===== src/rtl/sd_dat_pkg.sv =====
// Shared types and constants for the card-side SD DAT responder.
package sd_dat_pkg;

  typedef enum logic [3:0] {
    ST_IDLE      = 4'd0,
    ST_RX_WAIT   = 4'd1,
    ST_RX_SHIFT  = 4'd2,
    ST_RX_CHECK  = 4'd3,
    ST_TOK_GAP   = 4'd4,
    ST_TOK_SEND  = 4'd5,
    ST_BUSY_HOLD = 4'd6,
    ST_BUSY_END  = 4'd7,
    ST_TX_WAIT   = 4'd8,
    ST_TX_SHIFT  = 4'd9
  } state_t;

  localparam int FRAME_LEN = 50;
  localparam int DATA_BITS = 32;
  localparam int CRC_BITS  = 16;

  localparam logic [2:0]  TOKEN_OK  = 3'b010;
  localparam logic [2:0]  TOKEN_BAD = 3'b101;
  localparam logic [15:0] CRC_POLY  = 16'h1021;

  // One serial step of CRC16-CCITT, MSB first.
  function automatic logic [15:0] crc16_step(input logic [15:0] crc, input logic din);
    logic fb;
    fb = crc[15] ^ din;
    if (fb) begin
      return {crc[14:0], 1'b0} ^ CRC_POLY;
    end else begin
      return {crc[14:0], 1'b0};
    end
  endfunction

endpackage


===== src/rtl/sd_crc16_serial.sv =====
// Bit-serial CRC16-CCITT register, shared by the receive and transmit paths.
module sd_crc16_serial
  import sd_dat_pkg::*;
(
  input  logic        clk,
  input  logic        reset,
  input  logic        clear,
  input  logic        enable,
  input  logic        bit_in,
  output logic [15:0] crc
);

  // CRC accumulator; clear has priority over enable.
  always_ff @(posedge clk) begin
    if (reset) begin
      crc <= 16'h0000;
    end else if (clear) begin
      crc <= 16'h0000;
    end else if (enable) begin
      crc <= crc16_step(crc, bit_in);
    end else begin
      crc <= crc;
    end
  end

endmodule


===== src/rtl/sd_card_dat_responder.sv =====
// Card-side single-bit SD DAT endpoint: receives write frames, returns token/busy, sends read frames.
// Define SD_DAT_CRC_EN to generate and check the frame CRC; otherwise the CRC field is zero / ignored.
module sd_card_dat_responder
  import sd_dat_pkg::*;
#(
  parameter int BUSY_CYCLES = 8,
  parameter int NAC_CYCLES  = 2,
  parameter int RX_TIMEOUT  = 64
) (
  input  logic        sd_clock,
  input  logic        reset,
  input  logic        start_write,
  input  logic        start_read,
  input  logic        stop,
  input  logic [3:0]  blocks,
  input  logic        dat_in,
  output logic        dat_out,
  output logic        dat_oe,
  output logic [31:0] rx_data,
  output logic        rx_valid,
  input  logic [31:0] tx_data,
  input  logic        tx_valid,
  output logic        tx_ready,
  output logic        done,
  output logic        crc_error,
  output logic        timeout,
  output logic        busy
);

  localparam logic [15:0] RX_LAST   = 16'(RX_TIMEOUT - 1);
  localparam logic [15:0] BUSY_LAST = 16'(BUSY_CYCLES - 1);
  localparam logic [15:0] NAC_LAST  = 16'((NAC_CYCLES > 0) ? NAC_CYCLES - 1 : 0);
  localparam logic [15:0] RX_END    = 16'(FRAME_LEN - 2);
  localparam logic [15:0] TX_END    = 16'(FRAME_LEN - 1);
  localparam logic [15:0] DATA_END  = 16'(DATA_BITS);

  state_t      state, state_n;
  logic [15:0] cnt, cnt_n;
  logic [3:0]  blk, blk_n;
  logic [47:0] rx_shift, rx_shift_n;
  logic [31:0] tx_word, tx_word_n;
  logic        tok_ok, tok_ok_n;
  logic [31:0] rx_data_n;
  logic        rx_valid_n, done_n, crc_error_n, timeout_n;
  logic        oe_n, out_n, ready_n, busy_n;
  logic        tx_bit_n;
  logic [2:0]  tok;
  logic [5:0]  cb;
  logic [4:0]  di;
  logic [3:0]  ci;
  logic [15:0] crc_val;
  logic        crc_ok;

`ifdef SD_DAT_CRC_EN
  logic crc_clear, crc_en, crc_bit;

  // CRC feed: received data bits while shifting in, outgoing data bits as they are launched.
  always_comb begin
    crc_clear = (state == ST_IDLE) || (state == ST_RX_WAIT) || (state == ST_TX_WAIT);
    crc_en    = 1'b0;
    crc_bit   = 1'b0;
    if ((state == ST_RX_SHIFT) && (cnt < DATA_END)) begin
      crc_en  = 1'b1;
      crc_bit = dat_in;
    end else if ((state_n == ST_TX_SHIFT) && (cnt_n >= 16'd1) && (cnt_n <= DATA_END)) begin
      crc_en  = 1'b1;
      crc_bit = tx_bit_n;
    end else begin
      crc_en  = 1'b0;
      crc_bit = 1'b0;
    end
  end

  sd_crc16_serial u_crc (
    .clk    (sd_clock),
    .reset  (reset),
    .clear  (crc_clear),
    .enable (crc_en),
    .bit_in (crc_bit),
    .crc    (crc_val)
  );

  assign crc_ok = (crc_val == rx_shift[15:0]);
`else
  assign crc_val = 16'h0000;
  assign crc_ok  = 1'b1;
`endif

  // Next-state, counters and per-frame results.
  always_comb begin
    state_n     = state;
    cnt_n       = cnt;
    blk_n       = blk;
    rx_shift_n  = rx_shift;
    tx_word_n   = tx_word;
    tok_ok_n    = tok_ok;
    rx_data_n   = rx_data;
    rx_valid_n  = 1'b0;
    done_n      = 1'b0;
    crc_error_n = crc_error;
    timeout_n   = timeout;
    if (stop) begin
      state_n = ST_IDLE;
      cnt_n   = 16'd0;
    end else begin
      case (state)
        ST_IDLE: begin
          if (start_write || start_read) begin
            crc_error_n = 1'b0;
            timeout_n   = 1'b0;
            blk_n       = blocks;
            cnt_n       = 16'd0;
            if (blocks == 4'd0) begin
              done_n = 1'b1;
            end else if (start_write) begin
              state_n = ST_RX_WAIT;
            end else begin
              state_n = ST_TX_WAIT;
            end
          end else begin
            state_n = ST_IDLE;
          end
        end
        ST_RX_WAIT: begin
          if (!dat_in) begin
            state_n = ST_RX_SHIFT;
            cnt_n   = 16'd0;
          end else if (cnt == RX_LAST) begin
            timeout_n = 1'b1;
            done_n    = 1'b1;
            state_n   = ST_IDLE;
            cnt_n     = 16'd0;
          end else begin
            cnt_n = cnt + 16'd1;
          end
        end
        ST_RX_SHIFT: begin
          rx_shift_n = {rx_shift[46:0], dat_in};
          if (cnt == RX_END) begin
            // dat_in is the end bit here; rx_shift still holds data and CRC.
            state_n = ST_RX_CHECK;
            cnt_n   = 16'd0;
            if (dat_in && crc_ok) begin
              tok_ok_n   = 1'b1;
              rx_valid_n = 1'b1;
              rx_data_n  = rx_shift[47:16];
            end else begin
              tok_ok_n    = 1'b0;
              crc_error_n = 1'b1;
            end
          end else begin
            cnt_n = cnt + 16'd1;
          end
        end
        ST_RX_CHECK: begin
          state_n = ST_TOK_GAP;
          cnt_n   = 16'd0;
        end
        ST_TOK_GAP: begin
          if (cnt == 16'd1) begin
            state_n = ST_TOK_SEND;
            cnt_n   = 16'd0;
          end else begin
            cnt_n = cnt + 16'd1;
          end
        end
        ST_TOK_SEND: begin
          if (cnt == 16'd2) begin
            state_n = ST_BUSY_HOLD;
            cnt_n   = 16'd0;
          end else begin
            cnt_n = cnt + 16'd1;
          end
        end
        ST_BUSY_HOLD: begin
          if (cnt == BUSY_LAST) begin
            state_n = ST_BUSY_END;
            cnt_n   = 16'd0;
          end else begin
            cnt_n = cnt + 16'd1;
          end
        end
        ST_BUSY_END: begin
          blk_n = blk - 4'd1;
          cnt_n = 16'd0;
          if (blk == 4'd1) begin
            done_n  = 1'b1;
            state_n = ST_IDLE;
          end else begin
            state_n = ST_RX_WAIT;
          end
        end
        ST_TX_WAIT: begin
          if (tx_ready && tx_valid) begin
            state_n   = ST_TX_SHIFT;
            cnt_n     = 16'd0;
            tx_word_n = tx_data;
          end else if (cnt < NAC_LAST) begin
            cnt_n = cnt + 16'd1;
          end else begin
            cnt_n = cnt;
          end
        end
        ST_TX_SHIFT: begin
          if (cnt == TX_END) begin
            blk_n = blk - 4'd1;
            cnt_n = 16'd0;
            if (blk == 4'd1) begin
              done_n  = 1'b1;
              state_n = ST_IDLE;
            end else begin
              state_n = ST_TX_WAIT;
            end
          end else begin
            cnt_n = cnt + 16'd1;
          end
        end
        default: begin
          state_n = ST_IDLE;
          cnt_n   = 16'd0;
        end
      endcase
    end
  end

  // Read-frame bit at the index being launched: start, data, CRC, end.
  always_comb begin
    cb = cnt_n[5:0];
    di = 5'(6'd32 - cb);
    ci = 4'(6'd48 - cb);
    if (cb == 6'd0) begin
      tx_bit_n = 1'b0;
    end else if (cb <= 6'd32) begin
      tx_bit_n = tx_word_n[di];
    end else if (cb <= 6'd48) begin
      tx_bit_n = crc_val[ci];
    end else begin
      tx_bit_n = 1'b1;
    end
  end

  // Pad drive and status derived from the state being entered, so outputs register in step.
  always_comb begin
    oe_n    = 1'b0;
    out_n   = 1'b1;
    tok     = tok_ok_n ? TOKEN_OK : TOKEN_BAD;
    ready_n = (state_n == ST_TX_WAIT) && (cnt_n >= NAC_LAST);
    busy_n  = (state_n != ST_IDLE);
    case (state_n)
      ST_TOK_SEND: begin
        oe_n  = 1'b1;
        out_n = tok[2'd2 - cnt_n[1:0]];
      end
      ST_BUSY_HOLD: begin
        oe_n  = 1'b1;
        out_n = 1'b0;
      end
      ST_BUSY_END: begin
        oe_n  = 1'b1;
        out_n = 1'b1;
      end
      ST_TX_SHIFT: begin
        oe_n  = 1'b1;
        out_n = tx_bit_n;
      end
      default: begin
        oe_n  = 1'b0;
        out_n = 1'b1;
      end
    endcase
  end

  // State, datapath and output registers.
  always_ff @(posedge sd_clock) begin
    if (reset) begin
      state     <= ST_IDLE;
      cnt       <= 16'd0;
      blk       <= 4'd0;
      rx_shift  <= 48'd0;
      tx_word   <= 32'd0;
      tok_ok    <= 1'b0;
      rx_data   <= 32'd0;
      rx_valid  <= 1'b0;
      done      <= 1'b0;
      crc_error <= 1'b0;
      timeout   <= 1'b0;
      dat_oe    <= 1'b0;
      dat_out   <= 1'b1;
      tx_ready  <= 1'b0;
      busy      <= 1'b0;
    end else begin
      state     <= state_n;
      cnt       <= cnt_n;
      blk       <= blk_n;
      rx_shift  <= rx_shift_n;
      tx_word   <= tx_word_n;
      tok_ok    <= tok_ok_n;
      rx_data   <= rx_data_n;
      rx_valid  <= rx_valid_n;
      done      <= done_n;
      crc_error <= crc_error_n;
      timeout   <= timeout_n;
      dat_oe    <= oe_n;
      dat_out   <= out_n;
      tx_ready  <= ready_n;
      busy      <= busy_n;
    end
  end

endmodule


===== config.mk =====
export PLATFORM = ihp-sg13g2
export DESIGN_NAME = sd_card_dat_responder
export DESIGN_NICKNAME = d
export VERILOG_FILES = /design/src/rtl/sd_dat_pkg.sv /design/src/rtl/sd_crc16_serial.sv /design/src/rtl/sd_card_dat_responder.sv
export SDC_FILE = /design/constraint.sdc
export NUM_CORES = 1
export LEC_CHECK = 0
export ABC_AREA = 1
export BUFFER_PORTS_ARGS = -buffer_cell sg13g2_buf_2
export CAP_MARGIN = 15
export CORE_MARGIN = 25
export CORE_UTILIZATION = 50
export DETAILED_ROUTE_END_ITERATION = 10
export PLACE_DENSITY = 0.79
export RECOVER_POWER = 25
export SETUP_SLACK_MARGIN = 0.15
export SLEW_MARGIN = 0
export SYNTH_ARGS = -nofsm -noshare
export SYNTH_HDL_FRONTEND = slang
export SYNTH_SLANG_ARGS = --single-unit

===== constraint.sdc =====
create_clock -name sd_clock -period 2 [get_ports sd_clock]
set_input_delay 0.4 -clock sd_clock [delete_from_list [all_inputs] [get_ports sd_clock]]
set_output_delay 0.4 -clock sd_clock [all_outputs]
set_load 0.02 [all_outputs]

# After elaboration in Yosys (flattened, before gate mapping)
# Memories as Yosys holds them, arrays and structs flattened.
# Index checks and enable logic that the tools add are counted.
dict set report classes {
  n_addsub 5
  order_cmp 7
  n_eq_ne 27
  muxes 62
  n_bitwise 3
  n_reduce_logical 18
}
# cell n
set ops {}
lappend ops {{$mux 16} 11}
lappend ops {{$pmux 16 s8} 1}
lappend ops {{$mux 32} 3}
lappend ops {{$mux 4} 15}
lappend ops {{$eq 16x6->1 const B} 3}
lappend ops {{$pmux 4 s10} 1}
lappend ops {{$eq 4x3->1 const B} 7}
lappend ops {{$mux 1} 23}
lappend ops {{$add 16x1->16 const B} 1}
lappend ops {{$eq 16x1->1 const B} 1}
lappend ops {{$eq 16x2->1 const B} 1}
lappend ops {{$eq 16x3->1 const B} 1}
lappend ops {{$eq 4x4->1 const B} 4}
lappend ops {{$ge 16x1->1 const B} 1}
lappend ops {{$lt 16x1->1 const B} 1}
lappend ops {{$le 6x6->1 const B} 2}
lappend ops {{$ne 2x2->1 const B} 6}
lappend ops {{$pmux 4 s3} 1}
lappend ops {{$reduce_and 5->1} 2}
lappend ops {{$eq 4x1->1 const B} 2}
lappend ops {{$eq 4x2->1 const B} 2}
lappend ops {{$logic_not 4->1} 2}
lappend ops {{$reduce_and 4->1} 2}
lappend ops {{$reduce_or 4->1} 2}
lappend ops {{other kinds (22)} 27}
dict set report totals {
  regBits 145
  rom_bits 16
  inputBits 43
  n_memories 1
}
# memory depth width read_ports rd_clocked_by_memory_dff write_ports line
set memory_table {}
lappend memory_table {{(name not given)} 16 1 1 0 0 sd_card_dat_responder.sv:236} ;# tx_bit_n = crc_val[ci];

# Logic depth before layout (Yosys ltp)
# Gate-level depths: netlist of run 1.
dict set report logic_depth {
  depth_word 12
  mapped_depth 23
  ltp_nobuf 23
}

# Worst setup path after synthesis of run 1
# Ideal clock, no wire load.
dict set report synth_path {
  path_kind {input to register}
  startpoint {input stop}
  endpoint {register dat_out}
  setup_ps 117
  t_arrival_ps 1642
  required_time_ps 1883
  slack_ps 241
  stages 16
  path_cell_list {buf_1 -> inv_2 -> nand3_1 -> buf_2 -> buf_2 -> buf_1 -> o21ai_1 -> nor2_1 -> o21ai_1 -> nand2_1 -> nand2_1 -> nor2_1 -> nor2_2 -> nor2_1 -> nand2_2 -> nand2_2}
}
dict set report synth_between {
  elab_chain_cells 8
  elab_cells_between_ends 24
  classes_between {add/sub (3); order compare (2); eq/ne (3); mux (14); reduce/logical (1); memory (1)}
}
# item line
set synth_rtl {}
lappend synth_rtl {{start: declaration} sd_card_dat_responder.sv:14} ;# input logic stop,
lappend synth_rtl {{$mux 16} sd_card_dat_responder.sv:102} ;# if (stop) begin
lappend synth_rtl {{$sub 1x4->4} sd_card_dat_responder.sv:230} ;# ci = 4'(6'd48 - cb);
lappend synth_rtl {{$mem_v2 16x1} n/a}
lappend synth_rtl {{$mux 1 (not written as such)} sd_card_dat_responder.sv:236}
lappend synth_rtl {{$mux 1} sd_card_dat_responder.sv:235} ;# end else if (cb <= 6'd48) begin
lappend synth_rtl {{$mux 1} sd_card_dat_responder.sv:233} ;# end else if (cb <= 6'd32) begin
lappend synth_rtl {{$mux 1} sd_card_dat_responder.sv:231} ;# if (cb == 6'd0) begin
lappend synth_rtl {{$pmux 1 s3 *} sd_card_dat_responder.sv:249} ;# case (state_n)
lappend synth_rtl {{end signal: assignment} sd_card_dat_responder.sv:304} ;# dat_out <= out_n;
lappend synth_rtl {{end: declaration} sd_card_dat_responder.sv:17} ;# output logic dat_out,
# Every way passes the cells marked *; elsewhere a longest branch is shown, timed or not. The select of a mux whose other input is x is not followed.
# A chain may end at the register's enable or synchronous reset.

# Worst setup path after layout of run 1
dict set report layout_path {
  startpoint {register cnt[3]}
  endpoint {register dat_out}
}
dict set report layout_between {
  elab_chain_cells 12
  elab_cells_between_ends 52
  classes_between {add/sub (4); order compare (3); eq/ne (9); mux (34); reduce/logical (1); memory (1)}
}
# item line
set layout_rtl {}
lappend layout_rtl {{start: declaration} sd_card_dat_responder.sv:38} ;# logic [15:0] cnt, cnt_n;
lappend layout_rtl {{start signal: assignment} sd_card_dat_responder.sv:293} ;# cnt <= cnt_n;
lappend layout_rtl {{$add 16x1->16 (tied with other cells)} n/a}
lappend layout_rtl {{$mux 16 (on tied branches)} {sd_card_dat_responder.sv:198, sd_card_dat_responder.sv:128}}
lappend layout_rtl {{$mux 16 (on tied branches)} {sd_card_dat_responder.sv:194, sd_card_dat_responder.sv:125}}
lappend layout_rtl {{$pmux 16 s8} sd_card_dat_responder.sv:106} ;# case (state)
lappend layout_rtl {{$mux 16} sd_card_dat_responder.sv:102}
lappend layout_rtl {{$sub 1x4->4} sd_card_dat_responder.sv:230}
lappend layout_rtl {{$mem_v2 16x1} n/a}
lappend layout_rtl {{$mux 1 (not written as such)} sd_card_dat_responder.sv:236}
lappend layout_rtl {{$mux 1} sd_card_dat_responder.sv:235}
lappend layout_rtl {{$mux 1} sd_card_dat_responder.sv:233}
lappend layout_rtl {{$mux 1} sd_card_dat_responder.sv:231}
lappend layout_rtl {{$pmux 1 s3 *} sd_card_dat_responder.sv:249}
# Marks and branches as above.

==> results of run 1 <==
-- cell type report --
class	count	area, um2
Inverter	105	604
Timing Repair Buffer	218	1740
Multi-Input combinational cell	606	5440
Clock buffer	49	1500
Sequential cell	145	7130
Tie cell	145	1050
Fill cell	1351	9130
Clock inverter	15	81.6
-- cells in the mapped netlist, drive strengths merged (2+ instances only) --
cell type  instances  share of area
a22oi              9         0.0072
buf               49          0.034
dfrbpq           145           0.52
nand4              3         0.0024
xnor2              4         0.0043
a221oi             2         0.0021
nor2             132          0.075
nand3b             6         0.0056
nand3             27          0.018
o21ai            141          0.094
a21oi            106          0.071
nor2b             12         0.0083
nor4               5         0.0056
inv              105          0.044
nand2b            46          0.031
nor3              12          0.011
nand2             97          0.058
-- routing by layer --
metal / global-route usage / up-vias / part of all wire
Metal3: 0.120 / 177 / 0.42
Metal2: 0.191 / 2915 / 0.54
Metal5: 0 / - / 0.00011
Metal1: - / 3682 / -
Metal4: 0 / 2 / 0.038
-- metrics by stage --
step	area [um2]	total power [mW]	setup WS, ps	cells	setup TNS (ps)
after global placement	15600	4.25	62.4	1178	0
after floorplan	14600	4.18	241	1050	0
final	17600	7.67	112	1283	0
after detailed placement	15600	4.25	51.4	1178	0
after global routing	17600	7.89	-50.5	1283	-50.5
after CTS	17300	7.69	152	1253	0
-- cell families (layout without fill, tap and decap cells) --
family / Yosys count / after routing / synth area share
and+or+nand+nor: 342 / 342 / 0.216
DFF: 145 / 145 / 0.524
xor gates and xnor gates: 5 / 5 / 0.00536
other: 1 / 145 / 0.000536
buffers and inverters: 154 / 387 / 0.0782
AOI/OAI and AO/OA: 259 / 259 / 0.176
-- path summary, 6_finish.rpt --
| path | startpoint | to | slack, ps | depth (start not counted) |
|---|---|---|---|---|
| worst max-delay path | cnt[3] | dat_out | 110 | 22 |
| worst min-delay path | reset | blk[2] | 220 | 2 |
| worst max register to register | cnt[3] | dat_out | 110 | 22 |
| worst min register to register | rx_shift[7] | rx_shift[7] | 290 | 2 |
-- sequential cells by signal, indices dropped and copies added (netlist names), 4 cells and up --
name / count
tx_word: 32
rx_data: 32
state: 4
blk: 4
cnt: 16
rx_shift: 48
-- worst register-to-register path: cells and delay by family, from the launching register on --
family          cells  stage delay (ps)
compound gates      1               50
buf+inv             3              190
flops               1              210
simple gates       18             1330
-- power by group through the flow --
stage | Clock [mW] | Sequential, mW | Combinational [mW]
after detailed placement | 0 | 4.00 | 0.259
final | 3.42 | 3.97 | 0.286
after global placement | 0 | 4.00 | 0.256
after global routing | 3.60 | 3.96 | 0.322
after CTS | 3.46 | 3.96 | 0.265
after floorplan | 0 | 4.00 | 0.182
-- timing repair --
| action | 4_1_cts | 5_1_grt |
|---|---|---|
| hold buffers | 0 | 0 |
| gates resized for setup | 6 | 38 |
| cloned | 0 | 0 |
| endpoints found under the setup margin | 1 | 34 |
| pin swaps | 10 | 36 |
| setup buffers | 11 | 30 |
==> impl_metrics.ini, run 1 <==
[drt]
metal3_length_um = 11000
dr.pass1.iters = 4
metal4_length_um = 1010
wire_per_inst_um = 20.5
ant_nets = 0
drc_errors = 0
metal2Wirelength_um = 14300
num_vias = 6776
dr.first_iter.drc_count = 402
viasPerCell = 5.28
drt_wl_total_um = 26300

[clock_tree]
cts_made_buffers = 49
clock-root-buffer = buf_8
htree_levels = 5
cts_buffer_depth = 3
path_clk_slew_ps = 20
clkLatencyLatePin_ps = 370
cts.sinks = 145
cts_tree = built

[sta]
fmax_mhz = 530
finalHoldViolations = 0
rsz0062_at_grt = true
relSlewSlack = 0.883
drv_fanout = 1
final.setup_skew_ps = 14.9
setup_viol = 0
min_period_ps = 1890
drv_slew = 0
finalCritPeriodShare = 0.944
timing.hold.ws_ps = 223
tightest_slew_ps = 293

[critical_path]
crit_buf_inv = 3
critPathTopFamily = simple AND/OR/NAND/NOR gates
crit_path_end_kind = register
worst-endpoint-required_ps = 2240
cp_cell_sequence = nor2_2, nand2_1, nor2_1, nand3_1, nand2_2, nand2_2, inv_2, nand2_1, nand2_1, nand2_1, nand2_2, nand3_1, buf_1, nand2b_2, nor2_2, inv_1, o21ai_1, nand2_1, nor2_2, nor2_2, nand2_2, nand2_2
critPathKind = register to register
worstPathMaxFanout = 4
start_kind = register
arrival_ps = 2130
critPathSlowestCell = dfrbpq_1
slowest_delay_ps = 210

[synth]
synth_cells = 906
ys_seq_area_frac = 0.524
syn_avg_cell_area_um2 = 15.0
syn_area_um2 = 13500
synth_ff_type = dfrbpq_1
synth_cell_types = 33
ys_seq_elements = 145
ys_warn_count = 1

[global_routing]
grt-ovfl-total = 0
grt_pass1_wl_um = 41100
antenna_found_initial = 0
grt_pass1_vias = 6738
grt_max_degree = 17
grt_usage = 0.0760

[layout]
layout_commonest_cell = buf_1
drive_gt1_frac = 0.155
fin_nets = 1313
synthToLayoutAreaGrowth_pct = 29.6
mostFrequentLayoutCells = 156 x buf_1, 145 x tiehi, 141 x o21ai_1
n_antenna_cell = 0
post-route-util = 0.658

[placed_design]
dp_hpwl_um = 19700
gp_congestion = 0.517
port_buffers = 82

[outcome]
status = finished with violations
failed_checks = fanout limit

[floorplanning]
die_area_um2 = 46100
io_pins = 83
die-width_um = 215
floorplan.initialDensity = 0.508
rows = 43
nWellTaps = 0
die_h_um = 215
core_um2 = 26700

[worst_hold_path]
min_path_type = input pin to register

[pwr]
p_comb_frac = 0.037
p_int_mw = 6.44
switchingPower_mw = 1.22
p_seq_frac = 0.517
clockPowerShare = 0.445
power_density_nw_per_um2 = 437
swShare = 0.159
p_leak_nw = 679
vdd.ir_drop.worst_mv = 5.11

[flow_run]
drv_cap = 0
(Power assumes the default switching activity.)
==> inputs of run 2 (changes only) <==
--- a/config.mk
+++ b/config.mk
@@ -9,9 +9,9 @@
 export BUFFER_PORTS_ARGS = -buffer_cell sg13g2_buf_2
 export CAP_MARGIN = 15
 export CORE_MARGIN = 25
-export CORE_UTILIZATION = 50
+export CORE_UTILIZATION = 59
 export DETAILED_ROUTE_END_ITERATION = 10
-export PLACE_DENSITY = 0.79
+export PLACE_DENSITY = 0.9
 export RECOVER_POWER = 25
 export SETUP_SLACK_MARGIN = 0.15
 export SLEW_MARGIN = 0
==> run 2 against run 1 <==
Compared with the run above:
- count of clock-buffer cells in the layout stayed put
- sequential power barely moved
- cell count unchanged
- fmax down 5.8%
- highest routed layer unchanged
- the run ends with fanout limit, setup timing unresolved
- critical path depth decreased by 2
- largest power group unchanged
- non-clock buffer count did not move
- register-to-register slack lost 120 ps
- clock power about the same
- first-iteration DRC count up 45%
- worst setup slack got worse by 120 ps
==> impl_metrics.ini, run 2 (synthesis results as in run 1) <==
[sta]
rsz0062_at_grt = true
setup_ws_ps = -3.39
drv_fanout = 1
setup_viol = 1
drv_slew = 0
finalHoldViolations = 0
tightest_slew_ps = 366
final.setup_skew_ps = 18.9
fmax_mhz = 499
relSlewSlack = 0.854
min_period_ps = 2000
finalCritPeriodShare = 1.00
timing.hold.ws_ps = 260

[pwr]
p_leak_nw = 425
power_density_nw_per_um2 = 438
power.total_mw = 7.73
vdd.ir_drop.worst_mv = 10.4

[global_routing]
gr-max-usage-layer = Metal2
metal4_usage = 0.00332
grt-ovfl-total = 0
grt_max_degree = 17
grt_use_metal3 = 0.143
grt_pass1_wl_um = 45800
grtUsagemetal2 = 0.260
grt_usage = 0.0982
antenna_found_initial = 0
grt_pass1_vias = 7074

[outcome]
failed_checks = fanout limit, setup timing
status = finished with violations

[critical_path]
slowest_delay_ps = 210
cp_common_cell = nand2_2
crit_path_end_kind = register
critPathKind = register to register
worstPathMaxFanout = 6
arrival_ps = 2270
worst-endpoint-required_ps = 2260
critPathSlowestCell = dfrbpq_2
cp_cell_sequence = nor2_2, nand2_2, nor2_2, nand3_1, nand2_2, nand2_2, nor2b_2, nand2_2, nand2_2, nand2_1, nand2_2, nand3_1, buf_2, xnor2_1, nand3_1, nand2_1, nor2_2, nor2_2, nand2_2, nand2_2
start_kind = register

[floorplanning]
die-width_um = 202
core_um2 = 22200
die_area_um2 = 40600
floorplan.initialDensity = 0.610
io_pins = 83
rows = 39
nWellTaps = 0
die_h_um = 202

[layout]
synthToLayoutAreaGrowth_pct = 30.4
mostFrequentLayoutCells = 153 x buf_1, 145 x tiehi, 141 x o21ai_1
stdcell_count = 1283
largest_reg_flops = 48
fin_nets = 1313
layout_commonest_cell = buf_1
top_register = rx_shift
n_antenna_cell = 0
reg_top3 = rx_shift (48), rx_data (32), tx_word (32)
drive_gt1_frac = 0.170
register_area_um2 = 7130
post-route-util = 0.795
n_fill_cell = 833
multi_input_area_um2 = 5480

[clock_tree]
cts_made_buffers = 49
cts_tree = built
htree_levels = 5
clkLatencyLatePin_ps = 380
cts_buffer_depth = 3
cts.sinks = 145
path_clk_slew_ps = 30
clock-root-buffer = buf_8

[drt]
wire_per_inst_um = 23.9
viasPerCell = 5.76
ant_nets = 0
num_vias = 7387
drc_errors = 0
dr.pass1.iters = 5
dr.first_iter.drc_count = 584
drt_wl_total_um = 30600

[flow_run]
drv_cap = 0

[placed_design]
gp_congestion = 0.514
dp.cells = 1176
port_buffers = 82
dp_hpwl_um = 20300

[worst_hold_path]
min_path_type = input pin to register
run 2: worst paths after layout:
path	slack (ps)	to	from	depth (start not counted)
worst max register to register	-3	dat_out	cnt[8]	20
worst min register to register	300	rx_shift[7]	rx_shift[7]	2
worst min-delay path	260	blk[0]	blocks[0]	3
worst max-delay path	-3	dat_out	cnt[8]	20
run 2: area by class of cell:
| cell class | count | share of cell area |
|---|---|---|
| clock buffer | 49 | 0.0852 |
| clock inverter | 15 | 0.00462 |
| inverter | 105 | 0.0348 |
| multi-input combinational | 606 | 0.310 |
| sequential | 145 | 0.404 |
| tie | 145 | 0.0596 |
| timing repair buffer | 218 | 0.102 |
run 2: per-layer routing:
| layer | wire [um] | up-vias |
|---|---|---|
| Metal5 | 11 | - |
| Metal4 | 1730 | 6 |
| Metal3 | 12100 | 313 |
| Metal1 | - | 3679 |
| Metal2 | 16700 | 3389 |
run 2: timing repair:
item	4_1_cts	5_1_grt
pin swaps	16	33
gates resized for setup	16	47
hold buffers	0	0
endpoints found under the setup margin	3	28
setup buffers	17	26
run 2: critical path, delay by kind of cell (launching register included):
kind                   cells  cell delay (ps)
XOR/XNOR                   1              170
flip-flops                 1              210
AND/OR/NAND/NOR           18             1410
buffers and inverters      1              120
run 2: stage by stage:
| step | setup slack, ps | area, um2 | setup TNS (ps) |
|---|---|---|---|
| after global placement | 35.9 | 15600 | 0 |
| final | -3.39 | 17700 | -3.39 |
| after CTS | 139 | 17400 | 0 |
| after floorplan | 241 | 14600 | 0 |
| after detailed placement | -48.2 | 15600 | -48.2 |
| after global routing | -87.0 | 17700 | -125 |
run 2: where the power goes:
| group | internal, mW | switching [mW] |
|---|---|---|
| logic | 0.106 | 0.206 |
| registers | 3.96 | 0.0101 |
| clock network | 2.39 | 1.06 |
| total | 6.45 | 1.28 |
